[src/rtl/decode_queue_ctrl.sv]
// Fetch-to-decode instruction queue: circular FIFO of {pc, instr} with show-ahead
// head, valid/ready handshakes on both sides, flush, and a saturating stall counter.
module decode_queue_ctrl #(
    parameter int DEPTH   = 4,
    parameter int PC_W    = 12,
    parameter int INSTR_W = 32,
    parameter int STALL_W = 16
) (
    input  logic                     clk,
    input  logic                     rst,
    input  logic                     flush,
    input  logic                     fetch_valid,
    output logic                     fetch_ready,
    input  logic [PC_W-1:0]          fetch_pc,
    input  logic [INSTR_W-1:0]       fetch_instr,
    output logic                     dec_valid,
    input  logic                     dec_ready,
    output logic [PC_W-1:0]          dec_pc,
    output logic [INSTR_W-1:0]       dec_instr,
    output logic [$clog2(DEPTH):0]   count,
    output logic                     full,
    output logic                     empty,
    output logic [STALL_W-1:0]       stall_cnt
);
    localparam int AW = $clog2(DEPTH);
    localparam int CW = AW + 1;
    localparam logic [CW-1:0] FULL_CNT = CW'(DEPTH);

    logic [PC_W-1:0]    mem_pc_q    [DEPTH];
    logic [INSTR_W-1:0] mem_instr_q [DEPTH];

    logic [AW-1:0]      head_q, head_d;
    logic [AW-1:0]      tail_q, tail_d;
    logic [CW-1:0]      count_q, count_d;
    logic [STALL_W-1:0] stall_q, stall_d;
    logic               push, pop;

    always_comb begin
        full        = (count_q == FULL_CNT);
        empty       = (count_q == '0);
        fetch_ready = !full && !flush;
        dec_valid   = !empty && !flush;
        push        = fetch_valid && fetch_ready;
        pop         = dec_valid && dec_ready;
        dec_pc      = dec_valid ? mem_pc_q[head_q]    : '0;
        dec_instr   = dec_valid ? mem_instr_q[head_q] : '0;

        head_d  = head_q;
        tail_d  = tail_q;
        count_d = count_q;
        if (flush) begin
            head_d  = '0;
            tail_d  = '0;
            count_d = '0;
        end else begin
            if (push) tail_d = tail_q + AW'(1);
            if (pop)  head_d = head_q + AW'(1);
            if (push && !pop)      count_d = count_q + CW'(1);
            else if (pop && !push) count_d = count_q - CW'(1);
        end

        // Stall counter holds at all-ones rather than wrapping.
        stall_d = stall_q;
        if (dec_valid && !dec_ready && (stall_q != '1))
            stall_d = stall_q + STALL_W'(1);
    end

    always_ff @(posedge clk or posedge rst) begin
        if (rst) begin
            head_q  <= '0;
            tail_q  <= '0;
            count_q <= '0;
            stall_q <= '0;
        end else begin
            head_q  <= head_d;
            tail_q  <= tail_d;
            count_q <= count_d;
            stall_q <= stall_d;
        end
    end

    // Storage is data-only; its contents after reset are never observed.
    always_ff @(posedge clk) begin
        if (push) begin
            mem_pc_q[tail_q]    <= fetch_pc;
            mem_instr_q[tail_q] <= fetch_instr;
        end
    end

    assign count     = count_q;
    assign stall_cnt = stall_q;

endmodule

[config.mk]
export PLATFORM = asap7
export DESIGN_NAME = decode_queue_ctrl
export DESIGN_NICKNAME = d
export VERILOG_FILES = /design/src/rtl/decode_queue_ctrl.sv
export SDC_FILE = /design/constraint.sdc
export NUM_CORES = 1
export LEC_CHECK = 0
export BUFFER_PORTS_ARGS = -buffer_cell BUFx4_ASAP7_75t_R
export CORE_UTILIZATION = 46
export CORNER = BC
export DETAILED_ROUTE_END_ITERATION = 10
export MAX_ROUTING_LAYER = M5
export PLACE_DENSITY = 0.67
export SETUP_SLACK_MARGIN = 10.0
export SLEW_MARGIN = 20
export SYNTH_ARGS = -nofsm -noshare
export SYNTH_HDL_FRONTEND = slang
export SYNTH_SLANG_ARGS = --single-unit
[constraint.sdc]
# times in ps, capacitances in fF
create_clock -name clk -period 270 [get_ports clk]
set_clock_uncertainty 20 [all_clocks]
set_input_delay 54 -clock clk [delete_from_list [all_inputs] [get_ports clk]]
set_output_delay 54 -clock clk [all_outputs]
set_load 5 [all_outputs]
==> impl_metrics.json, run 1 <==
{
  "synth.top_cell.area_share_pct": 38.3,
  "critical-path-slowest-cell": "DFFASRHQNx1",
  "worst_ep_arrival_time_ps": 230,
  "fp.dieH_um": 19.1,
  "detailroute.via_count": 9174,
  "route.detailed.drc": 0,
  "timing.max_slew.rel_slack_pct": 56.0,
  "drt-total-wl_mm": 2.61,
  "cp_cell_sequence": "NAND3x2 -> AND2x4 -> BUFx6f -> OA21x2 -> BUFx4",
  "synth_flop_cell": "DFFHQNx1",
  "yosys-top-cells-area": "DFFHQNx1 38%, AO21x1 12%, NOR2x1 12%",
  "timing.critical_path.required_ps": 196,
  "cts-htree-levels": 4,
  "rows": 62,
  "layout_min_cycle_time_ps": 304,
  "critPathTopFamily": "flip-flops",
  "cp_num_buf_inv": 2,
  "power.total_w": 0.00635,
  "cts_inserted_buffers": 17,
  "synthesis.area_sq_um": 134,
  "drt_iter0_drc": 177,
  "placed_cells": 1260,
  "largest_net_degree_at_the_start_of_global_routing": 51,
  "fp.coreArea_sq_um": 285,
  "start_util_pct": 47.0,
  "layout-area-overhead-vs-synth_pct": 27.3,
  "finalNonFillerCells": 1410,
  "hold_slack_ps": 2.45,
  "tritoncts_clock_tree": "built",
  "drv.max_cap_violation_count": 0,
  "layout.filler_cells": 1503,
  "drive_gt1_share_pct": 37.9,
  "yosysTopAreaCell": "DFFHQNx1",
  "fp.dieW_um": 19.1,
  "syn_inst": 1040,
  "max_slew.worst_pin.slew_ps": 141,
  "synth.cells.most_frequent": "179 x AO21x1, 178 x NOR2x1, 176 x DFFHQNx1",
  "die_area_sq_um": 363,
  "yosys_register_bits": 199,
  "endpoint_kind": "output pin",
  "critPathMaxStageDelay_ps": 54,
  "via_to_cell_ratio": 6.51,
  "yosysUniqueCellTypes": 31,
  "crit_type": "reg -> out",
  "clkSinkCount": 199,
  "post_synth.cell_area_avg_sq_um": 0.129,
  "antenna_cells_inserted": 0,
  "routedWlPerCell_um": 1.85,
  "pin_count": 116,
  "cts_max_path_buffers": 2,
  "drv_slew": 0,
  "synth_seq_area_share_pct": 44.9,
  "global_route.usage.total_pct": 10.9,
  "cellLeakagePower_nw": 114,
  "setup_ws_ps": -34.0,
  "cts_root_buf": "BUFx4",
  "first_global_vias": 8230,
  "setup_viol": 45,
  "critical_path.max_fanout": 11,
  "setup_tns_ps": -1286,
  "path_clk_slew_ps": 14,
  "ir_worst_vdd_uv": 10500,
  "timing.hold.worst.class": "in -> reg",
  "dp_hpwl_mm": 1.57,
  "fmax_mhz": 3290,
  "crit_path_start_kind": "flip-flop",
  "yosysMostFrequentCell": "AO21x1",
  "io_port_bufs": 115,
  "globalRoute.totalOverflow": 0,
  "rsz_0062_raised_after_global_routing": "true",
  "power-per-cell-area_nw_per_um2": 37300,
  "fin_crit_sh_pct": 113,
  "synth-warning-count": 1,
  "gp_routability_congestion": 0.559,
  "failed_checks": "setup timing",
  "antenna_violating_nets_post_route": 0,
  "final-hold-violation-count": 0,
  "first_pass_grt_wire_length_mm": 3.96,
  "pre_repair_dr_iteration_count": 4,
  "reg2reg_slack_ps": 9,
  "ffs_w_async_s_r_synth_pct": 11.6,
  "status": "complete, but fails checks",
  "finalNetCount": 1324,
  "clkLatencyLatePin_ps": 65
}
[final cells by class]
cell class,instances,area (sq um),share of cell area [%]
multi-input combinational,651,64.2,37.7
timing repair buffer,267,30.5,17.9
clock buffer,19,4.04,2.37
tie,23,1.01,0.591
tap,124,3.62,2.12
sequential,199,60.0,35.2
inverter,115,5.13,3.01
clock inverter,12,1.90,1.11
[state kept, by name, summed over array words and instances, names as in the netlist]
signal,flops
mem_pc_q,48
stall_cnt,16
count,3
mem_instr_q,128
tail_q,2
head_q,2
[worst register-to-register path, stage delays in order, from the launching register on]
cell         delay, ps
DFFASRHQNx1         53
BUFx3               19
AND2x4              15
BUFx3               13
AOI211x1            24
BUFx3               24
AND3x4              27
BUFx12f             19
NOR2x1              24
AO21x1              13
[stage by stage]
stage                     setup slack, ps  util, %  instance area, sq um
after floorplan                      18.1        -                   135
after global placement               22.1     52.4                   149
after detailed placement             19.3     52.4                   149
after CTS                           -37.2     57.8                   165
after global routing                -42.6     59.8                   170
final                               -34.0     59.8                   170
[repair_timing]
item / CTS / global route
setup buffers: 10 / 6
hold buffers: 81 / 12
endpoints found under the setup margin: 47 / 76
cloned: 4 / 6
gates resized for setup: 85 / 79
pin swaps: 5 / 9
endpoints found under the hold margin: 177 / 34
[path summary, 6_finish.rpt]
| kind | endpoint | start | cells after the start |
|---|---|---|---|
| min reg2reg | stall_cnt[15] | stall_cnt[15] | 1 |
| min | mem_instr_q[2][27] | fetch_instr[27] | 3 |
| max reg2reg | mem_instr_q[3][27] | count[1] | 9 |
| max | dec_instr[29] | count[2] | 5 |
| min in group asynchronous | count[1] | rst | 2 |
| max in group asynchronous | head_q[0] | rst | 2 |
[where the power goes]
part	leakage, nW	total (W)	switching (W)	internal, W
clock	4.97	0.000919	0.000457	0.000462
combinational	80.7	0.00299	0.00130	0.00169
sequential	28.2	0.00244	0.000422	0.00201
[logic make-up after synthesis]
kind of cell,share of synthesized area (%)
xor+xnor,1.98
buf+inv,8.28
fa+ha+maj,0.153
flops,44.9
compound gates,23.9
other cells,0.0327
simple gates,20.8
[metal layers]
metal | track usage, % | wire length (um) | vias to the layer above
M7 | - | 0 | -
M6 | - | 0 | 0
M5 | 2.46 | 73 | 0
M4 | 2.18 | 158 | 82
M3 | 16.1 | 1240 | 339
M2 | 20.3 | 1140 | 4924
M1 | - | - | 3829
[placed cells by master (no fill, tap or decap), drive strengths merged, types with 2 or more instances in the layout]
cell type,instances
NAND2,91
AOI211,2
DFFHQN,176
CKINVDC,3
INV,124
TIEHI,23
OR4,8
OAI21,4
OA21,47
AND3,6
AO21,179
OA211,89
AND2,10
XNOR2,16
NOR3,2
NOR2,178
DFFASRHQN,23
OR3,14
BUF,286
Note: power is estimated with default switching activity, not from simulation.
==> run 2, diff against run 1 <==
--- a/config.mk
+++ b/config.mk
@@ -11,5 +11,5 @@
 export DETAILED_ROUTE_END_ITERATION = 10
 export MAX_ROUTING_LAYER = M5
-export PLACE_DENSITY = 0.67
+export PLACE_DENSITY = 0.72
 export SETUP_SLACK_MARGIN = 10.0
 export SLEW_MARGIN = 20
==> constraint.sdc (replaced) <==
# times in ps, capacitances in fF
create_clock -name clk -period 270 [get_ports clk]
set_clock_uncertainty 20 [all_clocks]
set_input_delay 13.5 -clock clk [delete_from_list [all_inputs] [get_ports clk]]
set_output_delay 13.5 -clock clk [all_outputs]
set_load 5 [all_outputs]
==> run 2 against run 1 <==
- the flow still finishes with violations (setup timing)
- combinational power rose by 4%
- clock power rose by 0.8%
- global-route usage rose by 1.3 points
- core utilization rose by 3.5 points
- setup slack improved by 33 ps
- hold slack improved by 1.1 ps
- critical path type unchanged
- largest power group unchanged
==> impl_metrics.json, run 2 (synthesized netlist as in run 1, its figures left out) <==
{
  "timing.critical_path.required_ps": 237,
  "timing.reg2reg.worst_path_depth": 8,
  "worst_ep_arrival_time_ps": 237,
  "cts_root_buf": "BUFx4",
  "drive_gt1_share_pct": 45.8,
  "cts_max_path_buffers": 2,
  "globalRoute.totalOverflow": 0,
  "fp.dieW_um": 19.1,
  "layout-area-overhead-vs-synth_pct": 34.7,
  "detail_route.wirelength.m2_mm": 1.15,
  "drv.max_cap_violation_count": 0,
  "fmax_mhz": 3700,
  "routed-wl-m4_um": 204,
  "top_layer": "M5",
  "power.total_w": 0.00651,
  "path_clk_slew_ps": 14,
  "hp-start": "fetch_instr[2]",
  "top_library_cells_by_usage_in_the_layout_fill_and_taps_aside": "255 x BUFx2, 179 x AO21x1, 178 x NOR2x1, 176 x DFFHQNx1, 111 x INVx1",
  "drt_iter0_drc": 213,
  "finalNetCount": 1473,
  "cts_inserted_buffers": 17,
  "wl_m3_mm": 1.36,
  "first_global_vias": 9347,
  "largest_register_ffs": 128,
  "global_route.usage.total_pct": 12.2,
  "reg2reg_slack_ps": 14,
  "sequential_cell_area_sq_um": 60.0,
  "timing.hold.worst.class": "in -> reg",
  "final-hold-violation-count": 0,
  "via_to_cell_ratio": 6.38,
  "crit_type": "reg -> out",
  "routedWlPerCell_um": 1.78,
  "failed_checks": "setup timing",
  "drv_slew": 0,
  "fin_crit_sh_pct": 100,
  "pin_count": 116,
  "worstReg2RegEnd": "mem_pc_q[2][10]",
  "die_area_sq_um": 363,
  "power-per-cell-area_nw_per_um2": 36100,
  "first_pass_grt_wire_length_mm": 4.48,
  "setup_viol": 2,
  "antenna_cells_inserted": 0,
  "worst_r2r_startpoint": "count[1]",
  "max_slew.worst_pin.slew_ps": 73.2,
  "max_flop_register": "mem_instr_q",
  "route.detailed.drc": 0,
  "drt-total-wl_mm": 2.77,
  "holdPathEnd": "mem_instr_q[0][2]",
  "cts-htree-levels": 4,
  "start_util_pct": 47.0,
  "gp_routability_congestion": 0.567,
  "largest_net_degree_at_the_start_of_global_routing": 46,
  "fp.dieH_um": 19.1,
  "timing.max_slew.rel_slack_pct": 77.1,
  "multi_input_comb_area_sq_um": 65.1,
  "dp_worst_setup_slack_ps": 18.4,
  "rsz_0062_raised_after_global_routing": "true",
  "detailroute.via_count": 9952,
  "pre_repair_dr_iteration_count": 4,
  "hold_slack_ps": 3.59,
  "setup_ws_ps": -0.607,
  "ir_worst_vdd_uv": 9360,
  "status": "complete, but fails checks",
  "fp.coreArea_sq_um": 285,
  "dp_hpwl_mm": 1.52,
  "layout.filler_cells": 1413,
  "critical_path.max_fanout": 7,
  "layout_min_cycle_time_ps": 271,
  "io_port_bufs": 115,
  "final_common_cell": "BUFx2",
  "clkLatencyLatePin_ps": 64,
  "crit_path_start_kind": "flip-flop",
  "endpoint_kind": "output pin",
  "rows": 62,
  "tritoncts_clock_tree": "built",
  "antenna_violating_nets_post_route": 0,
  "worstHoldPathCells": 6,
  "cellLeakagePower_nw": 118,
  "clkSinkCount": 199
}
[run 2: final cells by class]
cell class	count	area share, %
Clock buffer	19	2.15
Clock inverter	13	1.29
Inverter	115	2.83
Multi-Input combinational cell	651	36.1
Sequential cell	199	33.3
Tap cell	124	2.01
Tie cell	23	0.558
Timing Repair Buffer	416	21.8
[run 2: how the worst max path moves through the flow]
stage	from	endpoint	slack, ps
after floorplan	count[2]	count[2]	18
after global placement	count[1]	count[2]	23
after detailed placement	count[0]	count[2]	18
after CTS	head_q[0]	dec_instr[22]	-0.2
after global routing	head_q[0]	dec_instr[14]	-11
final	head_q[0]	dec_instr[22]	-0.6
[run 2: metrics by stage]
step	cells	area, sq um	setup TNS, ps	util, %
4_1_cts	1557	179	-0.159	63.0
6_report	1560	180	-1.06	63.3
5_1_grt	1560	180	-281	63.3
3_3_place_gp	1252	147	0	51.8
3_5_place_dp	1252	147	0	51.8
2_1_floorplan	1062	135	0	-
[run 2: layer usage]
metal / vias to the layer above / track usage (%)
M1: 4126 / -
M2: 5322 / 22.2
M3: 435 / 19.2
M4: 69 / 2.03
M5: 0 / 2.02
M6: 0 / -
M7: - / -
[run 2: power by group]
group	internal (W)	switching (W)	total, W	leakage (nW)
logic	0.00177	0.00134	0.00312	85.2
clock network	0.000448	0.000478	0.000926	5.00
registers	0.00201	0.000450	0.00246	28.2
total	0.00424	0.00227	0.00651	118
[run 2: timing repair]
item,CTS,global route
cloned,11,0
endpoints found under the hold margin,213,0
pin swaps,44,21
setup endpoints to repair,45,47
gates resized for setup,111,9
setup buffers,8,3
hold buffers,254,0
[run 2: worst max-delay path, cell delays in order (launching register included)]
cell and delay (ps):
DFFASRHQNx1 46, BUFx3 24, BUFx24 23, NAND2x1 7
OA211x2 26, OA21x2 17, BUFx4 21
